File: src/rtl/reg_serializer.sv
// -----------------------------------------------------------------------------
// reg_serializer
//
// Purpose:
//    Parallel-in / serial-out transmit register. A LEN-bit word is captured
//    from the register-file side on an accepted load_s and shifted out one bit
//    per clk_enable tick. A ready/busy/done handshake paces the producer.
//
// Parameters:
//    LEN         word width in bits (>= 2)
//    MSB_FIRST   1: bit LEN-1 leaves first, 0: bit 0 leaves first
//    IDLE_LEVEL  level driven on sout whenever no word is in flight
//
// Ports:
//    clk         rising-edge clock
//    clr         asynchronous reset, active-high
//    clr_s       synchronous clear, active-low (not gated by clk_enable)
//    data        word to transmit, sampled on the accepting edge
//    load_s      start request, honoured only while ready=1
//    clk_enable  bit-rate tick, one bit advances per high cycle
//    sout        registered serial data out
//    ready       idle, a load_s is accepted on this edge
//    busy        word in flight
//    done        single-cycle pulse after the last bit's tick
// -----------------------------------------------------------------------------
module reg_serializer #(
   parameter int   LEN        = 8,
   parameter bit   MSB_FIRST  = 1'b1,
   parameter logic IDLE_LEVEL = 1'b1
) (
   input  logic           clk,
   input  logic           clr,
   input  logic           clr_s,
   input  logic [LEN-1:0] data,
   input  logic           load_s,
   input  logic           clk_enable,
   output logic           sout,
   output logic           ready,
   output logic           busy,
   output logic           done
);

   localparam int CW = $clog2(LEN);

   localparam logic [1:0] S_IDLE  = 2'd0;
   localparam logic [1:0] S_SHIFT = 2'd1;
   localparam logic [1:0] S_DONE  = 2'd2;

   localparam logic [CW-1:0] CNT_LAST = CW'(LEN - 1);
   localparam logic [CW-1:0] CNT_ONE  = CW'(1);

   logic [1:0]     state_q, state_d;
   logic [LEN-1:0] shreg_q, shreg_d;
   logic [LEN-1:0] shreg_shifted;
   logic [CW-1:0]  cnt_q, cnt_d;
   logic           sout_q, sout_d;

   // Shift one place toward the output end, zero-filling the far end.
   genvar gi;
   generate
      for (gi = 0; gi < LEN; gi++) begin : g_shift
         if (MSB_FIRST) begin : g_msb
            if (gi == 0) begin : g_fill
               assign shreg_shifted[gi] = 1'b0;
            end else begin : g_move
               assign shreg_shifted[gi] = shreg_q[gi-1];
            end
         end else begin : g_lsb
            if (gi == LEN - 1) begin : g_fill
               assign shreg_shifted[gi] = 1'b0;
            end else begin : g_move
               assign shreg_shifted[gi] = shreg_q[gi+1];
            end
         end
      end
   endgenerate

   always_comb begin
      state_d = state_q;
      shreg_d = shreg_q;
      cnt_d   = cnt_q;

      if (!clr_s) begin
         // Synchronous clear beats any pending load or shift.
         state_d = S_IDLE;
         shreg_d = '0;
         cnt_d   = '0;
      end else begin
         case (state_q)
            S_IDLE: begin
               if (load_s) begin
                  shreg_d = data;
                  cnt_d   = CNT_LAST;
                  state_d = S_SHIFT;
               end
            end
            S_SHIFT: begin
               if (clk_enable) begin
                  if (cnt_q == '0) begin
                     state_d = S_DONE;
                  end else begin
                     shreg_d = shreg_shifted;
                     cnt_d   = cnt_q - CNT_ONE;
                  end
               end
            end
            S_DONE: begin
               // load_s deliberately ignored here; no request is queued.
               state_d = S_IDLE;
            end
            default: begin
               state_d = S_IDLE;
            end
         endcase
      end

      // sout is registered, so it is computed from the next state/shreg:
      // the first bit then appears in the cycle after the load edge.
      if (state_d == S_SHIFT) begin
         sout_d = MSB_FIRST ? shreg_d[LEN-1] : shreg_d[0];
      end else begin
         sout_d = IDLE_LEVEL;
      end
   end

   always_ff @(posedge clk or posedge clr) begin
      if (clr) begin
         state_q <= S_IDLE;
         shreg_q <= '0;
         cnt_q   <= '0;
         sout_q  <= IDLE_LEVEL;
      end else begin
         state_q <= state_d;
         shreg_q <= shreg_d;
         cnt_q   <= cnt_d;
         sout_q  <= sout_d;
      end
   end

   assign sout  = sout_q;
   assign ready = (state_q == S_IDLE);
   assign busy  = (state_q == S_SHIFT);
   assign done  = (state_q == S_DONE);

endmodule
File: config.mk
export PLATFORM = ihp-sg13g2
export DESIGN_NAME = reg_serializer
export DESIGN_NICKNAME = d
export VERILOG_FILES = /design/src/rtl/reg_serializer.sv
export SDC_FILE = /design/constraint.sdc
export NUM_CORES = 1
export LEC_CHECK = 0
export BUFFER_PORTS_ARGS = -buffer_cell sg13g2_buf_4
export CORE_AREA = 18 18 81 84
export CTS_BUF_LIST = sg13g2_buf_4 sg13g2_buf_8
export DETAILED_ROUTE_END_ITERATION = 7
export DIE_AREA = 0 0 99 102
export GPL_ROUTABILITY_DRIVEN = 1
export PLACE_DENSITY = 0.53
export RECOVER_POWER = 100
export SLEW_MARGIN = 10
export SYNTH_ARGS = -nofsm -noshare
export SYNTH_HDL_FRONTEND = slang
export SYNTH_SLANG_ARGS = --single-unit
export TNS_END_PERCENT = 50
File: constraint.sdc
create_clock -name clk -period 2 [get_ports clk]
set_input_delay 0.1 -clock clk [delete_from_list [all_inputs] [get_ports clk]]
set_output_delay 0.1 -clock clk [all_outputs]
set_load 0.01 [all_outputs]
File: ihp-sg13g2_excerpts/config.mk
# Excerpt of ihp-sg13g2/config.mk
# The design's config.mk overrides what is set with ?=.
export DONT_USE_CELLS += \
sg13g2_lgcp_1 \
sg13g2_sighold \
sg13g2_slgcp_1 \
sg13g2_dfrbp_2
export MIN_ROUTING_LAYER    ?= Metal2
export MAX_ROUTING_LAYER    ?= Metal5
File: ihp-sg13g2_excerpts/tech.lef
# Excerpt of ihp-sg13g2/lef/sg13g2_tech.lef
LAYER Metal1
  TYPE ROUTING ;
  DIRECTION HORIZONTAL ;
  PITCH 0.42 ;
  WIDTH 0.16 ;
END Metal1
LAYER Metal2
  TYPE ROUTING ;
  DIRECTION VERTICAL ;
  PITCH 0.48 ;
  WIDTH 0.20 ;
END Metal2
LAYER Metal3
  TYPE ROUTING ;
  DIRECTION HORIZONTAL ;
  PITCH 0.42 ;
  WIDTH 0.20 ;
END Metal3
LAYER Metal4
  TYPE ROUTING ;
  DIRECTION VERTICAL ;
  PITCH 0.48 ;
  WIDTH 0.20 ;
END Metal4
LAYER Metal5
  TYPE ROUTING ;
  DIRECTION HORIZONTAL ;
  PITCH 0.42 ;
  WIDTH 0.20 ;
END Metal5
# Excerpt of ihp-sg13g2/lef/sg13g2_stdcell.lef
SITE CoreSite
  CLASS CORE ;
  SIZE 0.48 BY 3.78 ;
END CoreSite
File: ihp-sg13g2_excerpts/setRC.tcl
# Excerpt of ihp-sg13g2/setRC.tcl
# Resistance in kohm and capacitance in pF, per um of wire. Final timing uses extracted values instead.
set_layer_rc -layer Metal2 -resistance 2.53519E-03 -capacitance 1.69121E-04
set_layer_rc -layer Metal3 -resistance 1.54329E-03 -capacitance 1.82832E-04
set_layer_rc -layer Metal4 -resistance 6.31424E-04 -capacitance 1.66454E-04
set_layer_rc -layer Metal5 -resistance 6.84051E-04 -capacitance 8.57431E-05
set_wire_rc -signal -resistance 2.07259E-03 -capacitance 1.73072E-04
set_wire_rc -clock -resistance 2.48603E-03 -capacitance 1.44812E-04
File: ihp-sg13g2_excerpts/cells.lib
/* Excerpt of the cell library that the flow read, with its values unchanged. It holds, for a
   selection of cell families, the type with the most total area after synthesis (run 1). Some cells
   of the worst setup path after synthesis (run 1) are included. Delay tables are given for some
   arcs of that path, cut to the rows and columns near its slews and loads. Everything else is left
   out. */
/* ihp-sg13g2/lib/sg13g2_stdcell_typ_1p20V_25C.lib */
library (sg13g2_stdcell_typ_1p20V_25C) {
  delay_model : table_lookup;
  capacitive_load_unit (1,pf);
  leakage_power_unit : "1pW";
  time_unit : "1ns";
  voltage_unit : "1V";
  input_threshold_pct_fall : 50;
  input_threshold_pct_rise : 50;
  nom_temperature : 25;
  nom_voltage : 1.2;
  output_threshold_pct_fall : 50;
  output_threshold_pct_rise : 50;
  slew_lower_threshold_pct_fall : 20;
  slew_lower_threshold_pct_rise : 20;
  slew_upper_threshold_pct_fall : 80;
  slew_upper_threshold_pct_rise : 80;
  operating_conditions (sg13g2_stdcell_typ_1p20V_25C) {
    process : 1;
    temperature : 25;
    voltage : 1.2;
  }
  lu_table_template (TIMING_DELAY_7x7ds1) {
    variable_1 : input_net_transition;
    variable_2 : total_output_net_capacitance;
  }
  cell (sg13g2_a21oi_1) {
    area : 9.072;
    cell_leakage_power : 114.477;
    pin (Y) {
      direction : "output";
      function : "!((A1*A2)+B1)";
    }
    pin (A1) {
      direction : "input";
      capacitance : 0.00301392;
      rise_capacitance : 0.00298592;
      fall_capacitance : 0.00304192;
    }
    pin (A2) {
      direction : "input";
      capacitance : 0.00304949;
      rise_capacitance : 0.00309582;
      fall_capacitance : 0.00300316;
    }
    pin (B1) {
      direction : "input";
      capacitance : 0.00287829;
      rise_capacitance : 0.0029488;
      fall_capacitance : 0.00280779;
    }
  }
  cell (sg13g2_and2_1) {
    area : 9.072;
    pin (X) {
      direction : "output";
      function : "(A*B)";
      timing () {
        related_pin : "B";
        timing_sense : positive_unate;
        timing_type : combinational;
        cell_rise (TIMING_DELAY_7x7ds1) {
          index_1 ("0.0966, 0.174");
          index_2 ("0.001, 0.0234");
          values ( \
            "0.101782, 0.171414", \
            "0.12286, 0.19369" \
          );
        }
      }
    }
    pin (A) {
      direction : "input";
      capacitance : 0.00254256;
      rise_capacitance : 0.00254437;
      fall_capacitance : 0.00254074;
    }
    pin (B) {
      direction : "input";
      capacitance : 0.00253612;
      rise_capacitance : 0.0025895;
      fall_capacitance : 0.00248274;
    }
  }
  cell (sg13g2_dfrbpq_1) {
    area : 48.9888;
    cell_leakage_power : 510.516;
    pin (Q) {
      direction : "output";
      function : "IQ";
      timing () {
        related_pin : "CLK";
        timing_sense : non_unate;
        timing_type : rising_edge;
        cell_rise (TIMING_DELAY_7x7ds1) {
          index_1 ("0.0186, 0.0966, 0.174");
          index_2 ("0.001, 0.0234");
          values ( \
            "0.156312, 0.221556", \
            "0.193883, 0.259702", \
            "0.219552, 0.28525" \
          );
        }
      }
    }
    pin (CLK) {
      direction : "input";
      capacitance : 0.00276968;
      rise_capacitance : 0.00296935;
      fall_capacitance : 0.00253673;
    }
    pin (D) {
      direction : "input";
      capacitance : 0.00141962;
      rise_capacitance : 0.00140953;
      fall_capacitance : 0.00142972;
    }
    pin (RESET_B) {
      direction : "input";
      capacitance : 0.00508666;
      rise_capacitance : 0.00509659;
      fall_capacitance : 0.00507838;
    }
    ff (IQ,IQN) {
      clear : "RESET_B'";
      clocked_on : "CLK";
      next_state : "D";
    }
  }
  cell (sg13g2_inv_1) {
    area : 5.4432;
    cell_leakage_power : 63.0032;
    pin (Y) {
      direction : "output";
      function : "!(A)";
    }
    pin (A) {
      direction : "input";
      capacitance : 0.00286745;
      rise_capacitance : 0.0029192;
      fall_capacitance : 0.00281571;
    }
  }
  cell (sg13g2_nand3b_1) {
    area : 12.7008;
    cell_leakage_power : 134.524;
    pin (Y) {
      direction : "output";
      function : "!(!A_N*B*C)";
      timing () {
        related_pin : "C";
        timing_sense : negative_unate;
        timing_type : combinational;
        cell_fall (TIMING_DELAY_7x7ds1) {
          index_1 ("0.0186, 0.0966");
          index_2 ("0.001, 0.0234, 0.039");
          values ( \
            "0.0602347, 0.196311, 0.289526", \
            "0.0852217, 0.226951, 0.320666" \
          );
        }
      }
    }
    pin (A_N) {
      direction : "input";
      capacitance : 0.00222256;
      rise_capacitance : 0.00225252;
      fall_capacitance : 0.00219259;
    }
    pin (B) {
      direction : "input";
      capacitance : 0.00297309;
      rise_capacitance : 0.00307879;
      fall_capacitance : 0.00286738;
    }
    pin (C) {
      direction : "input";
      capacitance : 0.00298984;
      rise_capacitance : 0.00311115;
      fall_capacitance : 0.00286853;
    }
  }
  cell (sg13g2_nor2_1) {
    area : 7.2576;
    cell_leakage_power : 82.9235;
    pin (Y) {
      direction : "output";
      function : "!(A+B)";
    }
    pin (A) {
      direction : "input";
      capacitance : 0.00304068;
      rise_capacitance : 0.00301218;
      fall_capacitance : 0.00306918;
    }
    pin (B) {
      direction : "input";
      capacitance : 0.00291906;
      rise_capacitance : 0.00299277;
      fall_capacitance : 0.00284534;
    }
  }
  cell (sg13g2_or2_1) {
    area : 9.072;
    pin (X) {
      direction : "output";
      function : "(A+B)";
      timing () {
        related_pin : "B";
        timing_sense : positive_unate;
        timing_type : combinational;
        cell_fall (TIMING_DELAY_7x7ds1) {
          index_1 ("0.0966, 0.174, 0.3294");
          index_2 ("0.001, 0.0234");
          values ( \
            "0.117977, 0.183621", \
            "0.140645, 0.207804", \
            "0.173712, 0.24389" \
          );
        }
      }
    }
    pin (A) {
      direction : "input";
      capacitance : 0.00246875;
      rise_capacitance : 0.0024593;
      fall_capacitance : 0.00247819;
    }
    pin (B) {
      direction : "input";
      capacitance : 0.00229712;
      rise_capacitance : 0.00234896;
      fall_capacitance : 0.00224527;
    }
  }
}
# Word level (Yosys, flattened, before mapping)
# Index checks and enable logic that the tools add are counted.
word_totals:
  regBits: 14
  latch_bits: 0
  mem_bits_rw: 0
  rom_bits: 0
  input_bits: 13
  out_inout_bits: 4
  memories: 0
op_classes:
  n_addsub: 1
  mul: 0
  n_div: 0
  order_cmp: 0
  eq_ne: 7
  n_shift: 0
  mux: 16
  n_bitwise: 0
  n_reduce_logical: 3
ops:
  columns: ["operator", "count"]
  rows:
  - ["8-bit two-way mux", 4]
  - ["8-bit case mux with 2 select lines", 1]
  - ["3-bit two-way mux", 4]
  - ["3-bit != test (second input constant)", 3]
  - ["2-bit two-way mux", 4]
  - ["3-bit case mux with 2 select lines", 1]
  - ["2-bit by 1-bit == test with 1-bit output (second input constant)", 2]
  - ["2-bit case mux with 2 select lines", 1]
  - ["4-bit AND reduction", 1]
  - ["3-bit zero test", 1]
  - ["3-bit by 1-bit != test with 1-bit output (second input constant)", 1]
  - ["3-bit by 1-bit subtractor with 3-bit output (second input constant)", 1]
  - ["2-bit == test (second input constant)", 1]
  - ["2-bit zero test", 1]
  - ["1-bit two-way mux", 1]

# Logic depth before layout (Yosys ltp)
# Gate-level depths: netlist (run 1).
logic_depth:
  depth_word: 7
  depth_mapped: 6

# Worst setup path before layout (run 1)
# No wires, ideal clock.
synth_path:
  path_type: "register to register"
  start: "register state_q[0]"
  end: "register sout_q, in the netlist sout"
  setup_ns: 0.117
  arrival_ns: 0.860
  required_time_ns: 1.883
  path_slack_ns: 1.023
  stages_incl_launch_ff: 6
  path_buffers: 1
  cell_sequence: "dfrbpq_1 -> nand3b_1 -> or2_1 -> buf_4 -> a221oi_1 -> and2_1"
synth_between:
  elab_chain_cells: 6
  elab_cells_between_ends: 11
  classes_between: "2 x eq/ne; 8 x mux; 1 x reduce/logical"
synth_lines:
  columns: ["element", "line", "text"]
  rows:
  - ["start, declared", "52", "logic [1:0] state_q, state_d;"]
  - ["start signal, assigned", "133", "state_q <= state_d;"]
  - ["2-bit two-way mux", "99", "if (cnt_q == '0) begin"]
  - ["2-bit two-way mux", "98", "if (clk_enable) begin"]
  - ["2-bit case mux with 2 select lines", "89", "case (state_q)"]
  - ["2-bit two-way mux", "83", "if (!clr_s) begin"]
  - ["2-bit by 1-bit == test with 1-bit output", "119", "if (state_d == S_SHIFT) begin"]
  - ["1-bit two-way mux *", "119", null]
  - ["end signal, assigned", "136", "sout_q <= sout_d;"]
  - ["end, declared", "56", "logic sout_q, sout_d;"]
# Mark *: on every way between the ends. The rest lies on a longest branch, timed or not.
# A chain may end at the register's enable or synchronous reset.

# Worst setup path after layout (run 1)
layout_path:
  start: "register cnt_q[0]"
  end: "register shreg_q[5]"
layout_between:
  elab_chain_cells: 3
layout_lines:
  columns: ["element", "line", "text"]
  rows:
  - ["start, declared", "55", "logic [CW-1:0] cnt_q, cnt_d;"]
  - ["start signal, assigned", "135", "cnt_q <= cnt_d;"]
  - ["3-bit zero test", "99", null]
  - ["3-bit != test (no line)", null, null]
  - ["4-bit AND reduction (no line)", null, null]
  - ["end signal, assigned", "134", "shreg_q <= shreg_d;"]
  - ["end, declared", "53", "logic [LEN-1:0] shreg_q, shreg_d;"]
# No other way between the ends.

# The excerpt's cells in the synthesized netlist (run 1)
synth_cell_usage:
  columns: ["cell", "count", "total_area_um2"]
  rows:
  - ["dfrbpq_1", 14, 685.8]
  - ["nand3b_1", 8, 101.6]
  - ["a21oi_1", 10, 90.7]
  - ["inv_1", 7, 38.1]
  - ["nor2_1", 5, 36.3]
  - ["and2_1", 2, 18.1]
  - ["or2_1", 1, 9.1]
  - ["other types (12)", 26, 264.7]
  - ["total", 73, 1244.5]

# Worst setup path after synthesis (run 1), arc by arc
# No wires, ideal clock.
synth_path_start:
  path_type: "register to register"
  launch_clock_arrival_ns: 0.0000
synth_arcs:
  columns: ["cell", "pins", "edges", "input_slew_ns", "output_load_pF", "arc_delay_ns"]
  rows:
  - ["dfrbpq_1", "CLK -> Q", "rise -> rise", 0.0000, 0.0170, 0.1937]
  - ["nand3b_1", "C -> Y", "rise -> fall", 0.0784, 0.0170, 0.1794]
  - ["or2_1", "B -> X", "fall -> fall", 0.1650, 0.0036, 0.1456]
  - ["buf_4", "A -> X", "fall -> fall", 0.0336, 0.0230, 0.0849]
  - ["a221oi_1", "B1 -> Y", "fall -> rise", 0.0328, 0.0056, 0.1415]
  - ["and2_1", "B -> X", "rise -> rise", 0.1400, 0.0014, 0.1149]
synth_capture:
  arrival_ns: 0.8601
  required_time_ns: 1.8829
  path_slack_ns: 1.0228

==> results of run 1 <==
registers in the layout, indices dropped and copies added, names as in the netlist:
name and count:
sout 1, shreg_q 8, cnt_q 3, state_q 2
cell families (layout without fill, tap and decap cells):
family,after synthesis,after routing
DFF,14,14
AOI/OAI and AO/OA,21,21
buffers and inverters,10,32
and+or+nand+nor,28,28
layer usage:
layer | share of wire, % | GRT usage, % | vias to the layer above
Metal4 | 2.6 | 0.0940 | 0
Metal3 | 49 | 5.54 | 12
Metal1 | - | - | 314
Metal2 | 49 | 8.13 | 249
Metal5 | 0 | 0 | -
area by class of cell:
| type | instances | area share [%] |
|---|---|---|
| multi-input cells | 49 | 31.9 |
| clock buffers | 3 | 2.84 |
| repair buffers | 22 | 18.0 |
| flip-flops and latches | 14 | 44.8 |
| inverters | 7 | 2.49 |
cell usage after synthesis (2+ instances only):
master | n | area share [%]
nor2_1 | 5 | 2.9
nand2_1 | 3 | 1.7
buf_2 | 2 | 1.5
a21oi_1 | 10 | 7.3
dfrbpq_1 | 14 | 55
nand3b_1 | 8 | 8.2
nor3_1 | 3 | 2.2
a22oi_1 | 6 | 5.2
o21ai_1 | 4 | 2.9
nor2b_1 | 2 | 1.5
and2_1 | 2 | 1.5
inv_1 | 7 | 3.1
worst max-delay path, cell delays in order (launching register included):
cell and delay [ns]:
dfrbpq_1 0.21, nor3_1 0.31, nor2_2 0.11, buf_1 0.17, a22oi_1 0.12, a21oi_1 0.07
stage by stage:
step	cells	setup slack (ns)	cell area (µm²)	hold WS [ns]
after global placement	92	0.901	1490	0.273
after global routing	95	0.791	1530	0.0800
final	95	0.885	1530	0.0904
after floorplan	73	1.02	1240	0.187
after CTS	95	0.877	1530	0.0843
after detailed placement	92	0.906	1490	0.276
worst paths after layout:
| path | slack [ns] | cells after the start | endpoint | startpoint |
|---|---|---|---|---|
| hold / removal | 0.09 | 3 | cnt_q[1]$_DFFE_PP0P_ | clr_s |
| max in group asynchronous | 1.30 | 3 | sout$_DFF_PP1_ | clr |
| hold reg to reg | 0.32 | 2 | shreg_q[3]$_DFFE_PP0P_ | shreg_q[3]$_DFFE_PP0P_ |
| setup / recovery | 0.88 | 5 | shreg_q[5]$_DFFE_PP0P_ | cnt_q[0]$_DFFE_PP0P_ |
| setup reg to reg | 0.88 | 5 | shreg_q[5]$_DFFE_PP0P_ | cnt_q[0]$_DFFE_PP0P_ |
| min in group asynchronous | 0.44 | 2 | shreg_q[0]$_DFFE_PP0P_ | clr |
power by group through the flow:
| stage | combinational (mW) | sequential, mW | clock [mW] |
|---|---|---|---|
| 3_3_place_gp | 0.0769 | 0.418 | 0 |
| 2_1_floorplan | 0.0454 | 0.415 | 0 |
| 6_report | 0.0737 | 0.413 | 0.109 |
| 3_5_place_dp | 0.0762 | 0.418 | 0 |
| 5_1_grt | 0.0823 | 0.413 | 0.127 |
| 4_1_cts | 0.0767 | 0.412 | 0.114 |
==> results_dict.tcl, run 1 <==
set metrics [dict create \
    antenna_found_initial 0 \
    rsz0062_at_grt "no" \
    finalWirelength_um 2180 \
    io_buffer_count 16 \
    yosys_register_bits 14 \
    grt_max_degree 9 \
    power_mw 0.595 \
    nWellTaps 0 \
    worstPathRequired_ns 2.05 \
    clock-sinks 14 \
    grt_use_total_pct 3.38 \
    drtIter0Drc 20 \
    synth_xor_area_share_pct 0 \
    place_congestion 0.481 \
    start_util_pct 31.0 \
    cts_buffers 3 \
    arrival_ns 1.17 \
    drcViolationCount 0 \
    dr.pass1.iters 4 \
    syn_inst 73 \
    fin_util_pct 38.2 \
    vias_per_cell 6.05 \
    cellPowerDensity_nw_per_um2 389 \
    nFillCells 262 \
    diodes 0 \
    multi_input_area_um2 488 \
    finalHoldViolCount 0 \
    synth-compound-area-share_pct 16.6 \
    end_kind "flip-flop" \
    seq_area_frac_synth_pct 55.1 \
    cts_tree "built" \
    clockBufferDepth 2 \
    die-area_um2 10100 \
    synth.avg_cell_area_um2 17.1 \
    synthFlopType "dfrbpq_1" \
    ctsHoldBuffers 0 \
    drt-wirelength-per-cell_um 22.9 \
    start_kind "flip-flop" \
    cts-resized-gates 0 \
    dp_hpwl_um 1740 \
    clk_pin_slew_worst_paths_ns 0.05 \
    period_needed_ns 1.12 \
    slew_violations 0 \
    layout_common_cells "14 x buf_4, 14 x dfrbpq_1, 10 x a21oi_1, 8 x nand3b_1, 7 x inv_1" \
    setup_tns_ns 0 \
    syn-num-nets 86 \
    metal4_length_um 56 \
    fp-row-count 17 \
    finalCritPeriodShare_pct 55.8 \
    grt_overflow_total 0 \
    ys_warn_count 1 \
    metal3_length_um 1060 \
    nets 110 \
    path_class "reg -> reg" \
    via_count 575 \
    power_switching_mw 0.0984 \
    synth_simple_gate_area_share_pct 22.6 \
    p_leak_nw 160 \
    drv_fanout 0 \
    die_x_um 99 \
    seq_power_share_pct 69.3 \
    cts_max_level 1 \
    synth_comb_area_leader "simple AND/OR/NAND/NOR gates" \
    ios 17 \
    ant_nets 0 \
    grt_first_pass_wirelength_um 3590 \
    netlist-cell-type-count 19 \
    seq_area_um2 686 \
    skew_ns 0.00418 \
    timing.fmax_mhz 896 \
    relSlewSlack_pct 86.6 \
    drive_gt1_share_pct 15.8 \
    setup_viol 0 \
    clock_latency_ns 0.18 \
    vdd_drop_max_mv 1.90 \
    status "complete, no violations" \
    die_height_um 102 \
    clkPwrFrac_pct 18.3 \
    worst-path-max-fanout 8 \
    grt_pass1_vias 595 \
    tightest_slew_ns 0.336 \
    synth_mux_area_share_pct 0 \
    cts_root_buffer "buf_4" \
    area_growth_pct 23.0 \
    swShare_pct 16.5 \
    p_int_mw 0.497 \
    syn_area_um2 1240 \
    cap_viol_max_count 0 \
    core-area_um2 4010 \
    min_path_type "in -> reg" \
    cts_setup_buffers 0 \
    wl_metal2_um 1060 \
    combinationalPowerShare_pct 12.4 \
]
Power figures use the tool's default switching activity.
==> run 2, diff against run 1 <==
==> constraint.sdc (replaced) <==
create_clock -name clk -period 1.06 [get_ports clk]
set_input_delay 0.053 -clock clk [delete_from_list [all_inputs] [get_ports clk]]
set_output_delay 0.053 -clock clk [all_outputs]
set_load 0.01 [all_outputs]
==> results_dict.tcl, run 2 (synthesis gave the netlist of run 1 again) <==
set metrics [dict create \
    status "complete, no violations" \
    clockBufferDepth 2 \
    io_buffer_count 16 \
    power_switching_mw 0.200 \
    critical-path-slowest-cell "dfrbpq_1" \
    wl_metal2_um 1280 \
    drtIter0Drc 49 \
    largest_registers "shreg_q (8), cnt_q (3), state_q (2)" \
    nets 117 \
    ant_nets 0 \
    cts_tree "built" \
    drv_fanout 0 \
    finalHoldViolCount 0 \
    core-area_um2 4010 \
    fp-row-count 17 \
    skew_ns 0.00271 \
    nWellTaps 0 \
    diodes 0 \
    place_congestion 0.471 \
    finalCritPeriodShare_pct 93.3 \
    combinationalPowerShare_pct 13.4 \
    max_stage_delay_ns 0.24 \
    swShare_pct 17.4 \
    clock_latency_ns 0.18 \
    slew_violations 0 \
    worstPathRequired_ns 1.11 \
    cellPowerDensity_nw_per_um2 719 \
    metal4_length_um 4 \
    dp_hpwl_um 1870 \
    layout_common_cells "15 x buf_4, 14 x dfrbpq_1, 11 x buf_1, 10 x a21oi_1, 8 x nand3b_1" \
    path_cells "nand3b_1, buf_4, nor2_2, buf_1, a22oi_1, a21oi_1" \
    drive_gt1_share_pct 18.6 \
    rsz0062_at_grt "no" \
    drcViolationCount 0 \
    period_needed_ns 0.989 \
    p_leak_nw 156 \
    top_register "shreg_q" \
    vias_per_cell 5.76 \
    dr.pass1.iters 4 \
    setup_viol 0 \
    p_int_mw 0.946 \
    via_count 588 \
    tightest_slew_ns 0.192 \
    setup_tns_ns 0 \
    seq_power_share_pct 67.9 \
    antenna_found_initial 0 \
    arrival_ns 1.04 \
    vdd_drop_max_mv 7.60 \
    clk_pin_slew_worst_paths_ns 0.05 \
    fin_util_pct 39.7 \
    largest_register_ffs 8 \
    clock-sinks 14 \
    grt_use_total_pct 3.70 \
    worst-path-max-fanout 8 \
    clkPwrFrac_pct 18.7 \
    fin_hold_ws_ns 0.0385 \
    start_kind "flip-flop" \
    relSlewSlack_pct 92.3 \
    min_path_type "in -> reg" \
    die-area_um2 10100 \
    ctsHoldBuffers 0 \
    start_util_pct 31.0 \
    cts_max_level 1 \
    timing.fmax_mhz 1010 \
    cts_buffers 3 \
    area_growth_pct 28.0 \
    final_common_cell "buf_4" \
    ios 17 \
    die_height_um 102 \
    finalWirelength_um 2370 \
    grt_max_degree 9 \
    cts_root_buffer "buf_4" \
    grt_overflow_total 0 \
    metal3_length_um 1080 \
    drt-wirelength-per-cell_um 23.2 \
    end_kind "flip-flop" \
    path_class "reg -> reg" \
    cap_viol_max_count 0 \
    grt_pass1_vias 651 \
    die_x_um 99 \
    grt_first_pass_wirelength_um 3980 \
]
run 2: cell count changes in the layout (fill, tap and decap cells not counted), sizes merged:
| cell | before | now |
|---|---|---|
| dlygate4sd2 | 5 | 4 |
| buf | 20 | 28 |
run 2: power by group through the flow:
stage,clock (mW),combinational [mW],sequential (mW)
6_report,0.214,0.153,0.778
2_1_floorplan,0,0.0857,0.783
4_1_cts,0.218,0.156,0.777
3_3_place_gp,0,0.154,0.786
3_5_place_dp,0,0.155,0.787
5_1_grt,0.231,0.173,0.781
run 2: what timing repair did:
item                       CTS  global route
gates resized for setup      0             2
setup buffers                0             2
setup endpoints to repair    0             8
run 2: worst paths after layout:
path / cells past startpoint / endpoint / slack (ns) / startpoint
min in group asynchronous: 2 / shreg_q[2]$_DFFE_PP0P_ / 0.32 / clr
max in group asynchronous: 3 / state_q[0]$_DFF_PP0_ / 0.51 / clr
max reg2reg: 6 / shreg_q[2]$_DFFE_PP0P_ / 0.07 / state_q[0]$_DFF_PP0_
min: 2 / state_q[1]$_DFF_PP0_ / 0.04 / clk_enable
max: 6 / shreg_q[2]$_DFFE_PP0P_ / 0.07 / state_q[0]$_DFF_PP0_
min reg2reg: 2 / shreg_q[6]$_DFFE_PP0P_ / 0.32 / shreg_q[6]$_DFFE_PP0P_
run 2: per-stage QoR:
stage	instances	setup slack [ns]	cell area (µm²)	total power, mW
CTS	100	0.0312	1570	1.15
global route	102	0.00859	1590	1.18
floorplan	73	0.0828	1240	0.869
global placement	97	0.0918	1530	0.940
detailed placement	97	0.0480	1530	0.942
finish	102	0.0714	1590	1.15
run 2: layout make-up:
cell class              instances  area, µm²
fillers                       267       2420
flip-flops and latches         14        686
multi-input cells              49        495
repair buffers                 29        330
clock buffers                   3       43.5
inverters                       7       38.1
run 2: critical path, delay by kind of cell, from the launching register on:
family	cells	cell delay (ns)
AO/OA/AOI/OAI	2	0.18
buffers and inverters	2	0.28
AND/OR/NAND/NOR	2	0.17
flip-flops	1	0.24
run 2: routing by layer:
layer   vias up  share of wire, %  global-route usage, %
Metal3        2                46                   5.98
Metal1      329                 -                      -
Metal2      257                54                   9.12
Metal5        -                 0                      0
Metal4        0              0.17                      0
==> run 3, diff against run 2 <==
--- a/config.mk
+++ b/config.mk
@@ -5,13 +5,14 @@
 export SDC_FILE = /design/constraint.sdc
 export NUM_CORES = 1
 export LEC_CHECK = 0
+export ABC_AREA = 1
 export BUFFER_PORTS_ARGS = -buffer_cell sg13g2_buf_4
-export CORE_AREA = 18 18 81 84
+export CORE_MARGIN = 18
+export CORE_UTILIZATION = 35
 export CTS_BUF_LIST = sg13g2_buf_4 sg13g2_buf_8
 export DETAILED_ROUTE_END_ITERATION = 7
-export DIE_AREA = 0 0 99 102
 export GPL_ROUTABILITY_DRIVEN = 1
-export PLACE_DENSITY = 0.53
+export PLACE_DENSITY = 0.56
 export RECOVER_POWER = 100
 export SLEW_MARGIN = 10
 export SYNTH_ARGS = -nofsm -noshare
==> results_dict.tcl, run 3 <==
set metrics [dict create \
    clockBufferDepth 2 \
    metal4_length_um 32 \
    synth_most_common_cell "nand2_1" \
    setup_viol 0 \
    tightest_slew_ns 0.214 \
    p_leak_nw 137 \
    antenna_found_initial 0 \
    syn_area_um2 1420 \
    via_count 661 \
    top_register "shreg_q" \
    period_needed_ns 0.939 \
    worst-path-max-fanout 8 \
    worstPathRequired_ns 1.11 \
    fin_cells 119 \
    path_cells "nor2_2, nand2_2, nand2_2, buf_2, buf_2, nand3_1, a21oi_1" \
    largest_register_ffs 8 \
    area_growth_pct 20.1 \
    whs_path_depth 3 \
    finalHoldViolCount 0 \
    synth_area_leaders "dfrbpq_1 48%, nand2_1 12%, nor2b_1 9.0%" \
    dr.pass1.iters 4 \
    grt_overflow_total 0 \
    placed_cells 116 \
    path_class "reg -> reg" \
    cts_max_level 1 \
    cts_tree "built" \
    start_kind "flip-flop" \
    drive_gt1_share_pct 24.4 \
    synth_common_cells "24 x nand2_1, 14 x dfrbpq_1, 14 x nor2b_1" \
    status "complete, no violations" \
    drtIter0Drc 56 \
    syn-num-nets 111 \
    wl_metal2_um 1340 \
    critical-path-slowest-cell "dfrbpq_2" \
    largest_registers "shreg_q (8), cnt_q (3), state_q (2)" \
    rsz0062_at_grt "no" \
    synth.avg_cell_area_um2 14.5 \
    slew_violations 0 \
    cts_buffers 3 \
    core-area_um2 3830 \
    synth_top_area_share_pct 48.4 \
    rr_worst_depth 7 \
    grt_max_degree 9 \
    nWellTaps 0 \
    skew_ns 0.000296 \
    min_path_type "in -> reg" \
    cts-resized-gates 0 \
    vias_per_cell 5.55 \
    ys_warn_count 1 \
    metal3_length_um 1140 \
    clk_pin_slew_worst_paths_ns 0.05 \
    die_x_um 99.6 \
    nets 134 \
    grt_use_total_pct 4.13 \
    die_height_um 99.6 \
    top_layer "Metal4" \
    final_common_cell "nand2_1" \
    grt_pass1_vias 732 \
    grt_first_pass_wirelength_um 4350 \
    netlist-cell-type-count 19 \
    ios 17 \
    diodes 0 \
    dp_hpwl_um 1990 \
    synthFlopType "dfrbpq_1" \
    setup_tns_ns 0 \
    end_kind "flip-flop" \
    ant_nets 0 \
    nFillCells 261 \
    drv_fanout 0 \
    place_congestion 0.464 \
    cellPowerDensity_nw_per_um2 714 \
    syn_inst 98 \
    drcViolationCount 0 \
    die-area_um2 9930 \
    synth_top_cell_by_area "dfrbpq_1" \
    cts_setup_buffers 0 \
    yosys_register_bits 14 \
    clock_latency_ns 0.17 \
    fp-row-count 16 \
    start_util_pct 37.0 \
    finalCritPeriodShare_pct 88.6 \
    vdd_drop_max_mv 5.91 \
    ctsHoldBuffers 0 \
    arrival_ns 0.99 \
    clock-sinks 14 \
    finalWirelength_um 2500 \
    cts_root_buffer "buf_4" \
    drt-wirelength-per-cell_um 21.0 \
    timing.fmax_mhz 1070 \
    layout_common_cells "24 x nand2_1, 15 x buf_4, 14 x nor2b_1, 12 x dfrbpq_1" \
    io_buffer_count 16 \
    seq_area_frac_synth_pct 48.4 \
    max_stage_delay_ns 0.22 \
    relSlewSlack_pct 91.5 \
    cap_viol_max_count 0 \
]
[run 3: cell type report]
| class | instances | area, µm² | share of cell area [%] |
|---|---|---|---|
| Clock buffer | 3 | 43.5 | 2.56 |
| Inverter | 9 | 50.8 | 2.99 |
| Multi-Input combinational cell | 72 | 646 | 38.0 |
| Sequential cell | 14 | 689 | 40.5 |
| Timing Repair Buffer | 21 | 272 | 16.0 |
[run 3: power breakdown]
| group | total [mW] | internal [mW] | switching [mW] |
|---|---|---|---|
| Combinational | 0.201 | 0.0958 | 0.105 |
| Clock | 0.203 | 0.104 | 0.0990 |
| Sequential | 0.812 | 0.786 | 0.0259 |
| Total | 1.22 | 0.986 | 0.230 |
[run 3: layer usage]
metal / vias to the layer above / track usage, %
Metal5: - / 0
Metal1: 370 / -
Metal3: 6 / 6.68
Metal4: 0 / 0
Metal2: 285 / 10.3
[run 3: path summary, 6_finish.rpt]
path / startpoint / endpoint / slack [ns]
worst min register to register: shreg_q[5]$_DFFE_PP0P_ / shreg_q[5]$_DFFE_PP0P_ / 0.30
max in group asynchronous: clr / state_q[0]$_DFF_PP0_ / 0.41
worst max register to register: cnt_q[0]$_DFFE_PP0P_ / cnt_q[1]$_DFFE_PP0P_ / 0.12
worst min-delay path: data[0] / shreg_q[0]$_DFFE_PP0P_ / 0.05
worst max-delay path: cnt_q[0]$_DFFE_PP0P_ / cnt_q[1]$_DFFE_PP0P_ / 0.12
min in group asynchronous: clr / cnt_q[0]$_DFFE_PP0P_ / 0.39
[run 3: kinds of logic after synthesis]
kind of cell,share of synthesized area [%]
DFF,48.4
and+or+nand+nor,43.0
AOI/OAI and AO/OA,2.94
buffers and inverters,5.63
[run 3: worst max-delay path: cells and delay by family (launching register included)]
family / cells / cell delay (ns)
AND/OR/NAND/NOR: 4 / 0.31
AO/OA/AOI/OAI: 1 / 0.08
flip-flops: 1 / 0.22
buffers and inverters: 2 / 0.21
[run 3: stage by stage]
step,power [mW],utilization (%),instance area [µm²],hold WS [ns],worst slack [ns]
6_report,1.22,44.4,1700,0.0459,0.121
5_1_grt,1.27,44.4,1700,0.0419,0.0193
4_1_cts,1.23,44.5,1700,0.0418,0.0348
3_5_place_dp,1.03,43.3,1660,0.229,0.0565
3_3_place_gp,1.02,43.1,1650,0.230,0.189
2_1_floorplan,0.944,-,1420,0.156,0.296
